**src/rtl/incr_step_controller.sv**
```systemverilog
// Sequencer around an N-bit incrementer: seeds a working register, feeds it to the
// incrementer each cycle and commits the result until the step count or carry-out ends the run.
module incr_step_controller #(
  parameter int N = 4
) (
  input  logic         clk,
  input  logic         rst_n,
  input  logic         i_start,
  input  logic         i_abort,
  input  logic         i_sel_in,
  input  logic [N-1:0] i_seed,
  input  logic [N-1:0] i_steps,
  output logic [N-1:0] o_op_a,
  output logic [N-1:0] o_op_b,
  output logic         o_op_sel,
  input  logic [N-1:0] i_inc_y,
  input  logic         i_inc_cout,
  input  logic         i_inc_zout,
  output logic         o_busy,
  output logic         o_done,
  output logic [N-1:0] o_result,
  output logic         o_carry_flag,
  output logic         o_zero_flag,
  output logic [N:0]   o_step_count
);

  typedef enum logic {ST_IDLE, ST_STEP} state_t;

  state_t       r_state;
  state_t       w_next_state;
  logic [N-1:0] r_w;
  logic         r_sel;
  logic [N-1:0] r_rem;
  logic         r_run_free;
  logic [N:0]   r_step_count;
  logic         r_carry;
  logic         r_zero;
  logic         r_done;
  logic         w_load;
  logic         w_commit;
  logic         w_term;

  always_comb begin
    w_next_state = r_state;
    w_load       = 1'b0;
    w_commit     = 1'b0;
    w_term       = 1'b0;
    case (r_state)
      ST_IDLE: begin
        if (i_start) begin
          w_load       = 1'b1;
          w_next_state = ST_STEP;
        end
      end
      ST_STEP: begin
        if (i_abort) begin
          w_next_state = ST_IDLE;
        end else begin
          w_commit = 1'b1;
          // Free runs stop on the incrementer's carry; counted runs on the last remaining step.
          w_term   = r_run_free ? i_inc_cout : (r_rem == N'(1));
          if (w_term) w_next_state = ST_IDLE;
        end
      end
      default: w_next_state = ST_IDLE;
    endcase
  end

  always_ff @(posedge clk or negedge rst_n) begin
    if (!rst_n) r_state <= ST_IDLE;
    else        r_state <= w_next_state;
  end

  always_ff @(posedge clk or negedge rst_n) begin
    if (!rst_n) begin
      r_w          <= '0;
      r_sel        <= 1'b0;
      r_rem        <= '0;
      r_run_free   <= 1'b0;
      r_step_count <= '0;
      r_carry      <= 1'b0;
      r_zero       <= 1'b0;
      r_done       <= 1'b0;
    end else begin
      r_done <= w_commit & w_term;
      if (w_load) begin
        r_w          <= i_seed;
        r_sel        <= i_sel_in;
        r_rem        <= i_steps;
        r_run_free   <= (i_steps == '0);
        r_step_count <= '0;
        r_carry      <= 1'b0;
        r_zero       <= 1'b0;
      end else if (w_commit) begin
        r_w          <= i_inc_y;
        r_step_count <= r_step_count + (N+1)'(1);
        r_carry      <= r_carry | i_inc_cout;
        r_zero       <= i_inc_zout;
        r_rem        <= r_rem - N'(1);
      end
    end
  end

  assign o_op_sel     = r_sel;
  assign o_op_a       = r_sel ? '0 : r_w;
  assign o_op_b       = r_sel ? r_w : '0;
  assign o_busy       = (r_state == ST_STEP);
  assign o_done       = r_done;
  assign o_result     = r_w;
  assign o_carry_flag = r_carry;
  assign o_zero_flag  = r_zero;
  assign o_step_count = r_step_count;

endmodule

```
**config.mk**
```make
export PLATFORM = asap7
export DESIGN_NAME = incr_step_controller
export DESIGN_NICKNAME = d
export VERILOG_FILES = /design/src/rtl/incr_step_controller.sv
export SDC_FILE = /design/constraint.sdc
export NUM_CORES = 1
export LEC_CHECK = 0
export BUFFER_PORTS_ARGS = -buffer_cell BUFx2_ASAP7_75t_R
export CORE_MARGIN = 1
export CORE_UTILIZATION = 41
export CORNER = BC
export CTS_BUF_LIST = BUFx4_ASAP7_75t_R BUFx8_ASAP7_75t_R
export DETAILED_ROUTE_END_ITERATION = 16
export GPL_ROUTABILITY_DRIVEN = 0
export PLACE_DENSITY_LB_ADDON = 0.1
export SLEW_MARGIN = 10
export SYNTH_ARGS = -nofsm -noshare
export SYNTH_HDL_FRONTEND = slang
export SYNTH_SLANG_ARGS = --single-unit
```
**constraint.sdc**
```tcl
# times in ps, capacitances in fF
create_clock -name clk -period 220 [get_ports clk]
set_clock_uncertainty 15 [all_clocks]
set_input_delay 33 -clock clk [delete_from_list [all_inputs] [get_ports clk]]
set_output_delay 33 -clock clk [all_outputs]
set_load 5 [all_outputs]
```
# Word level (Yosys, flattened, before mapping)
# Cells that the tools add are included.
dict set report totals {
  reg_bits 19
  in_bits 19
  output_inout_bits 22
  word_cells 39
}
dict set report op_classes {
  add_sub_neg 2
  eq_ne 1
  n_mux 22
  bitwise_logic 3
  reduce_logical 2
}
# operator count
set ops {}
lappend ops {{two-way mux 4 bit} 6}
lappend ops {{two-way mux 1 bit} 13}
lappend ops {{two-way mux 5 bit} 2}
lappend ops {{adder 5 x 1 -> 5 bit, second input constant} 1}
lappend ops {{equality test 4 x 1 -> 1 bit, second input constant} 1}
lappend ops {{logical NOT 4 bit} 1}
lappend ops {{subtractor 4 x 1 -> 4 bit, second input constant} 1}
lappend ops {{one-hot mux 1 bit (2 select lines)} 1}
lappend ops {{nonzero test 2 bit} 1}
lappend ops {{bitwise AND 1 bit} 1}
lappend ops {{NOT 1 bit} 1}
lappend ops {{bitwise OR 1 bit} 1}

# Depth between registers and ports, before layout
# Gate-level depths: netlist of the first run.
dict set report depth {
  depth_word 5
  depth_mapped 5
  mapped_depth_nobuf 3
}

# Least setup slack after synthesis of the first run
# No wires, ideal clock.
dict set report synth_timing {
  path_type {reg-to-reg}
  start {register r_state, in the netlist o_busy}
  end {register r_step_count[4], in the netlist o_step_count[4]}
  setup_time_ps 15.3
  arrival_ps 128.5
  t_required_ps 189.7
  path_slack_ps 61.3
  path_stages_with_launch 5
  n_path_buf 1
  period_less_slack_ps 158.7
  path_cell_list {DFFASRHQNx1 -> BUFx6f -> OR5x1 -> OR3x1 -> OAI21x1}
}
dict set report synth_via {
  elab_chain_len 2
  elab_cells_between_ends 4
  classes_between {mux (3); reduce/logical (1)}
}
# element line_no
set synth_lines {}
lappend synth_lines {{start: declaration} 29} ;# state_t r_state;
lappend synth_lines {{start signal: assignment} 71} ;# else r_state <= w_next_state;
lappend synth_lines {{two-way mux 1 bit} 48} ;# case (r_state)
lappend synth_lines {{two-way mux 5 bit or nonzero test 2 bit (tied branches)} --}
lappend synth_lines {{end signal: assignment} 96} ;# r_step_count <= r_step_count + (N+1)'(1);
lappend synth_lines {{end: declaration} 35} ;# logic [N:0] r_step_count;
# Parallel ways exist; a longest one is shown, timed or not.
# A chain may end at the register's enable or synchronous reset.

# Worst setup path in the final report of the first run
dict set report layout_timing {
  start {register r_sel, in the netlist o_op_sel}
  end {output o_op_a[2]}
}
dict set report layout_via {
  elab_chain_len 1
}
# element line_no
set layout_lines {}
lappend layout_lines {{start: declaration} 32} ;# logic r_sel;
lappend layout_lines {{start signal: assignment} 88} ;# r_sel <= i_sel_in;
lappend layout_lines {{two-way mux 4 bit} 105} ;# assign o_op_a = r_sel ? '0 : r_w;
lappend layout_lines {{end: declaration} 13} ;# output logic [N-1:0] o_op_a,
# No other way between the ends.

==> impl_summary.md, run 1 <==
Status
The run finished with clean final reports.

Clocking
The count of H-tree levels built during CTS is 1. The TritonCTS clock tree is done. The number of buffers on the longest clock path is 2.

The total number of clock tree sinks is 19. The number of clock buffers inserted by TritonCTS is 3. The clock insertion delay at the later pin of the skew report is 39 ps.

The clock-pin slew reported for the worst setup and hold paths after clock tree synthesis is 17 ps. The root buffer cell chosen for the clock tree is BUFx4. In this run the post-CTS setup repair buffer count came out at 0.

Global route
The number of global-route vias before repair is 1236. Across every metal layer, demand over resource in global routing totals 6.25%. The first global-routing pass estimated 535 um of wire. Entering global routing, the biggest net connects 20 pins.

The sum of overflow across all layers after global routing is 0.

Worst setup path
The worst register-to-register path ends at r_run_free. The worst setup path is launched from a flip-flop. Traced cell by cell, the critical path runs through AND2x2, BUFx2. Broken down by cell family, the worst path's largest delay share belongs to flip-flops. The depth of the worst register-to-register path is 4. STA puts the critical path data required time at 172 ps. Setup slack on the worst reg-to-reg path comes out at 35 ps. The type of element capturing the critical path is an output port. The slowest cell on the critical path is DFFASRHQNx1. The type of the setup path with the least slack is reg -> out. In this run the critical register-to-register path is launched from o_busy. The critical path's largest stage delay is 65 ps. The count of buffer and inverter cells on the critical path is 1. Tracing the worst setup path back leads to its startpoint at o_op_sel.

The peak fanout along the critical path is 9. The critical path depth in cells is 2. The data arrival at the endpoint of the critical path is 151 ps.

Final layout
From synthesis to final layout, the design area changed by 37.0%. The fraction of final layout cells sized beyond drive strength 1 is 41.2%. Summing all multi-input logic gate instances after layout gives 6.84 um^2. The sequential cell area is 7.20 um^2. The layout has 216 filler cells. For this run, the share of the core covered by cells in the final layout is 58.6%. For this run, the post-layout net count is 202.

The number of diodes added for antenna fixing is 0.

Synth
The synthesis warning total is 1. The number of flip-flops and latches in the synthesized netlist is 19. The number of different library cells used by synthesis comes to 27. Summing every instance area after synthesis gives 15.5 um^2. The sequential-to-total area share from yosys stat is 46.4%. The synthesized netlist cell count is 111. A synthesized cell averages 0.140 um^2.

Hold path
The type of the worst min-delay path is in -> reg. The critical hold path startpoint is i_inc_zout. The worst hold path terminates at o_zero_flag.

The count of cells along the worst hold path is 3.

Placement
Timing analysis after detailed placement gives a worst setup slack of 39.2 ps. The post-DP HPWL is 244 um. The number of buffer cells added on primary ports is 40.

Drt
The number of nets still failing antenna checks after routing is 0. The number of DRC violations after detailed-routing iteration 0 is 13. In the routed design, unresolved DRC markers number 0. The number of vias after detailed routing is 1264. After detailed routing, the average wire length per cell comes to 1.44 um. Wires add up to 326 um.

The via density per instance is 5.59. The first detailed-routing pass took 4 iterations.

STA
The maximum frequency from static timing analysis is 5030 MHz. The measured slew at the worst slew-check pin is 72.2 ps. The final critical delay including setup and external delays is 199 ps. The final-report hold violation count is 0. After routing, the total negative slack on setup checks comes to 0 ps. The count of final max-slew check failures came to 0. The worst path uses 90.3% of the clock period. The count of endpoints failing setup in the final report is 0. The least setup slack across all paths after layout is 21.3 ps. The worst max-slew margin expressed relative to the limit is 77.4%.

Setup repair after global routing left no endpoint under its margin.

Die
The die width is 8.15 um. Once the floorplan was initialized, standard cells occupied 42.8% of the core. In this run the core area contains 22 standard-cell rows. The vertical die dimension is 8.15 um.

The die covers 66.4 um^2. The core area is 36.2 um^2. During I/O placement, the number of pins put on the boundary was 41.

Power and ir drop
The largest vdd supply drop is 0.00648 V. In this run the static leakage power is 9.77 nW. The power per cell area is 29500 nW/um^2.

Run
Across the run, the number of max-cap violations was 0.
routing by layer:
layer  up-vias  track usage [%]  wire, um
M1         492                -         -
M2         678             13.1       119
M3          74             12.0       153
M4          20             2.04        30
M5           0             3.70        22
M6           0                0         0
M7           -                0         0
cell usage after synthesis, drive strengths merged:
cell type	number	share of area, %
DFFASRHQN	19	46
INV	18	5.1
OAI21	9	6.8
OR3	9	5.1
NOR2	8	4.5
AND2	7	4.3
AO21	7	3.9
AND3	6	3.5
BUF	5	4.1
NAND2	5	3.2
OA21	5	3.3
AO221	2	1.9
OA211	2	1.5
OR5	2	1.5
AND4	1	0.66
AO22	1	0.85
AOI211	1	1.1
AOI21	1	0.75
OR2	1	0.56
OR4	1	0.66
TIEHI	1	0.28
final cells by class:
class | instances | area share [%]
well taps | 44 | 6.04
tie cells | 19 | 3.91
inverters | 18 | 3.70
multi-input cells | 68 | 32.2
flip-flops and latches | 19 | 33.9
repair buffers | 54 | 18.6
clock inverters | 1 | 0.274
clock buffers | 3 | 1.44
where the power goes:
group	switching [mW]	total, mW	internal (mW)	leakage (nW)
combinational	0.186	0.329	0.143	7.37
sequential	0.0520	0.221	0.169	2.14
clock	0.0430	0.0774	0.0343	0.261
timing repair:
item	in CTS	in global routing
hold buffers	13	0
resized for setup	0	0
hold endpoints to repair	31	0
kinds of logic (layout without fill, tap and decap cells):
kind of cell,Yosys count,in the layout,share of synthesized area [%]
DFF,19,19,46.4
buffers and inverters,23,76,9.21
other,1,19,0.282
and+or+nand+nor,40,40,24.0
AOI/OAI and AO/OA,28,28,20.1
state kept, by name, summed over array words and instances (netlist names):
| register | flops |
|---|---|
| o_step_count | 5 |
| o_result | 4 |
| r_rem | 4 |
| o_busy | 1 |
| o_carry_flag | 1 |
| o_done | 1 |
| o_op_sel | 1 |
| o_zero_flag | 1 |
| r_run_free | 1 |
how the worst max path moves through the flow:
stage	slack [ps]	to
6_report	21	o_op_a[2]
5_1_grt	17	o_op_a[2]
2_1_floorplan	61	o_step_count[4]
4_1_cts	21	o_op_a[2]
3_5_place_dp	39	o_step_count[4]
3_3_place_gp	43	o_step_count[4]
stage by stage:
stage	cell area (um^2)	std cells	power, mW	hold WS [ps]
final	21.3	226	0.627	2.47
after global routing	21.3	226	0.647	2.53
after CTS	21.3	226	0.630	2.05
after detailed placement	19.9	209	0.550	23.8
after global placement	19.9	209	0.547	22.9
after floorplan	16.3	129	0.483	1.10
cells in the final DEF, fill, tap and decap left out, types with 5 or more instances in the layout:
cell and count:
OAI21x1 9, TIEHIx1 19, AO21x1 7, INVx1 18, OR3x1 9, AND3x1 5
NOR2x1 8, BUFx2 53, AND2x2 6, OA21x2 5, DFFASRHQNx1 19
worst min-delay path: stages:
cell	delay, ps
BUFx2	10
BUFx2	12
AO21x1	14
No activity file was read; power rests on OpenSTA's default activity.
==> inputs of run 2 (changes only) <==
--- a/config.mk
+++ b/config.mk
@@ -12,7 +12,7 @@
 export CTS_BUF_LIST = BUFx4_ASAP7_75t_R BUFx8_ASAP7_75t_R
 export DETAILED_ROUTE_END_ITERATION = 16
 export GPL_ROUTABILITY_DRIVEN = 0
-export PLACE_DENSITY_LB_ADDON = 0.1
+export PLACE_DENSITY = 0.71
 export SLEW_MARGIN = 10
 export SYNTH_ARGS = -nofsm -noshare
 export SYNTH_HDL_FRONTEND = slang
==> run 2 against run 1 <==
Clock-buffer cell count up 1; cell area up 0.62%; wire length is 0.92% higher; sequential share of layout area is 0.21 points lower; sequential power is essentially flat; setup slack lost 11 ps; flip-flop and latch count unchanged; die area unchanged; worst hold slack improved by 0.097 ps; first-iteration DRC count down 31%; critical endpoint is now o_busy.
==> impl_summary.md, run 2 (same netlist as run 1, synthesis figures left out) <==
Global route
The sum of overflow across all layers after global routing is 0 (unchanged). The first-pass GRT wire length is 531 um (was 535 um). The maximum number of pins on one net before global-route repair is 20 (unchanged). The overall routing resource usage came to 6.34% (was 6.25%). The number of global-route vias before repair is 1234 (was 1236).

Final layout
The total of fill cells in the finished design came to 209 (was 216). The relative area change from synthesis to final layout was 37.9% (was 37.0%). The flip-flop count of the largest register, all copies and words added is 5 (unchanged).

The most common library cell in the layout ignoring fill and taps is BUFx2 (unchanged). The final cell utilization of the core is 59.0% (was 58.6%). The fraction of final layout cells sized beyond drive strength 1 came to 41.5% (was 41.2%). Commonest non-fill, non-tap cells in the layout: BUFx2, DFFASRHQNx1, TIEHIx1 (unchanged). The number of diodes added for antenna fixing is 0 (unchanged). The final net count was 203 (was 202).

Clocking
The TritonCTS clock tree was done (unchanged). The count of H-tree levels built during CTS was 1 (unchanged). The number of buffers on the longest clock path came to 2 (unchanged). The clock-pin slew reported for the worst setup and hold paths after clock tree synthesis is 16 ps (was 17 ps).

The post-CTS resize count came to 0 (unchanged). The number of clock buffers inserted by TritonCTS came to 3 (unchanged). The clock insertion delay at the later pin of the skew report is 38 ps (was 39 ps).

The number of buffers inserted by post-CTS setup repair came to 0 (unchanged). The root cell of the clock tree is BUFx4 (unchanged). The total number of clock tree sinks is 19 (unchanged).

The hold buffer count at CTS is 13 (unchanged).

Worst setup path
The slowest cell on the critical path is DFFASRHQNx1 (unchanged). The type of the setup path with the least slack is reg -> out (unchanged). The type of element capturing the critical path is an output port (unchanged). The depth of the worst register-to-register path was 4 (unchanged). The worst reg-to-reg setup slack was 35 ps (about the same). The category of the worst setup path launch point is a flip-flop (unchanged).

The capture point of the worst reg-to-reg path is r_rem[0] (was r_run_free). The critical path's largest stage delay was 64 ps (was 65 ps). The data arrival at the endpoint of the critical path came to 162 ps (was 151 ps). The source of the critical timing path is o_busy (was o_op_sel).

The peak fanout along the critical path is 9 (unchanged). The data required time at the worst endpoint came to 172 ps (about the same). Series of cell instances along the critical path: BUFx3, INVx1, BUFx2 (was AND2x2, BUFx2). The startpoint of the most critical register-to-register path is o_busy (unchanged).

Drt
The number of DRC violations after detailed-routing iteration 0 is 9 (was 13). The per-cell routed wire length is 1.45 um (was 1.44 um). The via density per instance is 5.63 (was 5.59).

The routed wire length is 329 um (was 326 um). The detailed-routing iteration count for the pre-antenna-repair pass came to 2 (was 4). The total DRC errors in the routed layout came to 0 (unchanged). The number of nets still failing antenna checks after routing is 0 (unchanged).

The number of vias after detailed routing is 1277 (was 1264).

Die
The area of the die is 66.4 um^2 (unchanged). The die width came to 8.15 um (unchanged). The initial cell density of the core was 42.8% (unchanged). The vertical die dimension was 8.15 um (unchanged). The number of standard-cell rows in the floorplan is 22 (unchanged). The core area is 36.2 um^2 (unchanged).

The number of I/O pins is 41 (unchanged).

Power and ir drop
The total chip power is 638 uW (was 627 uW). The combinational fraction of design power came to 52.7% (was 52.4%). The sequential fraction of design power is 34.3% (was 35.2%). The switching power share of the total is 43.9% (was 44.8%). The power per cell area is 29800 nW/um^2 (was 29500 nW/um^2). The switching power total is 280 uW (was 281 uW).

The cell-internal power is 358 uW (was 346 uW). The largest vdd supply drop is 0.00688 V (was 0.00648 V). The clock network fraction of design power came to 13.0% (was 12.3%). The static leakage is 9.89 nW (was 9.77 nW).

Run
The count of maximum capacitance violations is 0 (unchanged).

Hold path
The critical hold path startpoint is i_inc_zout (unchanged). The worst hold endpoint is o_zero_flag (unchanged). The count of cells along the worst hold path is 3 (unchanged). The type of the worst min-delay path is in -> reg (unchanged).

Placement
The post-DP HPWL came to 266 um (was 244 um). The pre-CTS worst setup slack is 37.4 ps (was 39.2 ps). The number of buffer cells added on primary ports is 40 (unchanged).

Status
Run status: finished clean (unchanged).

STA
The measured slew at the worst slew-check pin is 61.8 ps (was 72.2 ps). The least setup slack across all paths after layout is 9.79 ps (was 21.3 ps). The count of final max-slew check failures came to 0 (unchanged). The fraction of the cycle the final worst path needs is 95.6% (was 90.3%).

RSZ-0062 raised after global routing: false (unchanged). The final setup TNS is 0 ps (unchanged). The worst max-slew margin expressed relative to the limit is 80.7% (was 77.4%).

The maximum frequency from static timing analysis came to 4760 MHz (was 5030 MHz). The final-report hold violation count is 0 (unchanged). The final critical delay including setup and external delays came to 210 ps (was 199 ps). The count of endpoints failing setup in the final report is 0 (unchanged).
-- run 2: layer usage --
layer | routed length [um] | vias to the layer above | global-route usage [%]
M1 | - | 494 | -
M2 | 120 | 679 | 13.0
M3 | 153 | 83 | 12.1
M4 | 32 | 21 | 2.48
M5 | 23 | 0 | 3.83
M6 | 0 | 0 | 0
M7 | 0 | - | 0
-- run 2: cell type report --
type,count,area (um^2),share of cell area [%]
flip-flops and latches,19,7.20,33.7
multi-input cells,68,6.84,32.0
repair buffers,55,4.04,18.9
inverters,18,0.787,3.68
tie cells,19,0.831,3.89
well taps,44,1.28,6.00
clock buffers,4,0.408,1.91
-- run 2: power by group through the flow --
stage          Clock (mW)  Sequential, mW  Combinational, mW
4_1_cts            0.0847           0.219              0.338
5_1_grt            0.0868           0.222              0.348
6_report           0.0830           0.219              0.336
2_1_floorplan           0           0.206              0.277
3_3_place_gp            0           0.222              0.328
3_5_place_dp            0           0.222              0.333
-- run 2: per-stage QoR --
step | area, um^2 | hold WS [ps] | cells
finish | 21.4 | 2.57 | 227
detailed placement | 20.0 | 23.6 | 210
global placement | 20.0 | 23.0 | 210
floorplan | 16.3 | 1.10 | 129
CTS | 21.4 | 2.75 | 227
global route | 21.4 | 2.67 | 227
-- run 2: how the worst max path moves through the flow --
stage                      endpoint  slack [ps]  cells after the start
floorplan           o_step_count[4]          61                      4
global route                 o_busy           6                      3
detailed placement         r_rem[0]          37                      4
CTS                          o_busy          10                      3
global placement           r_rem[0]          40                      4
finish                       o_busy          10                      3
-- run 2: worst max-delay path, delay by kind of cell (launching register included) --
kind | cells | cell delay (ps)
DFF | 1 | 64
buffers and inverters | 3 | 59
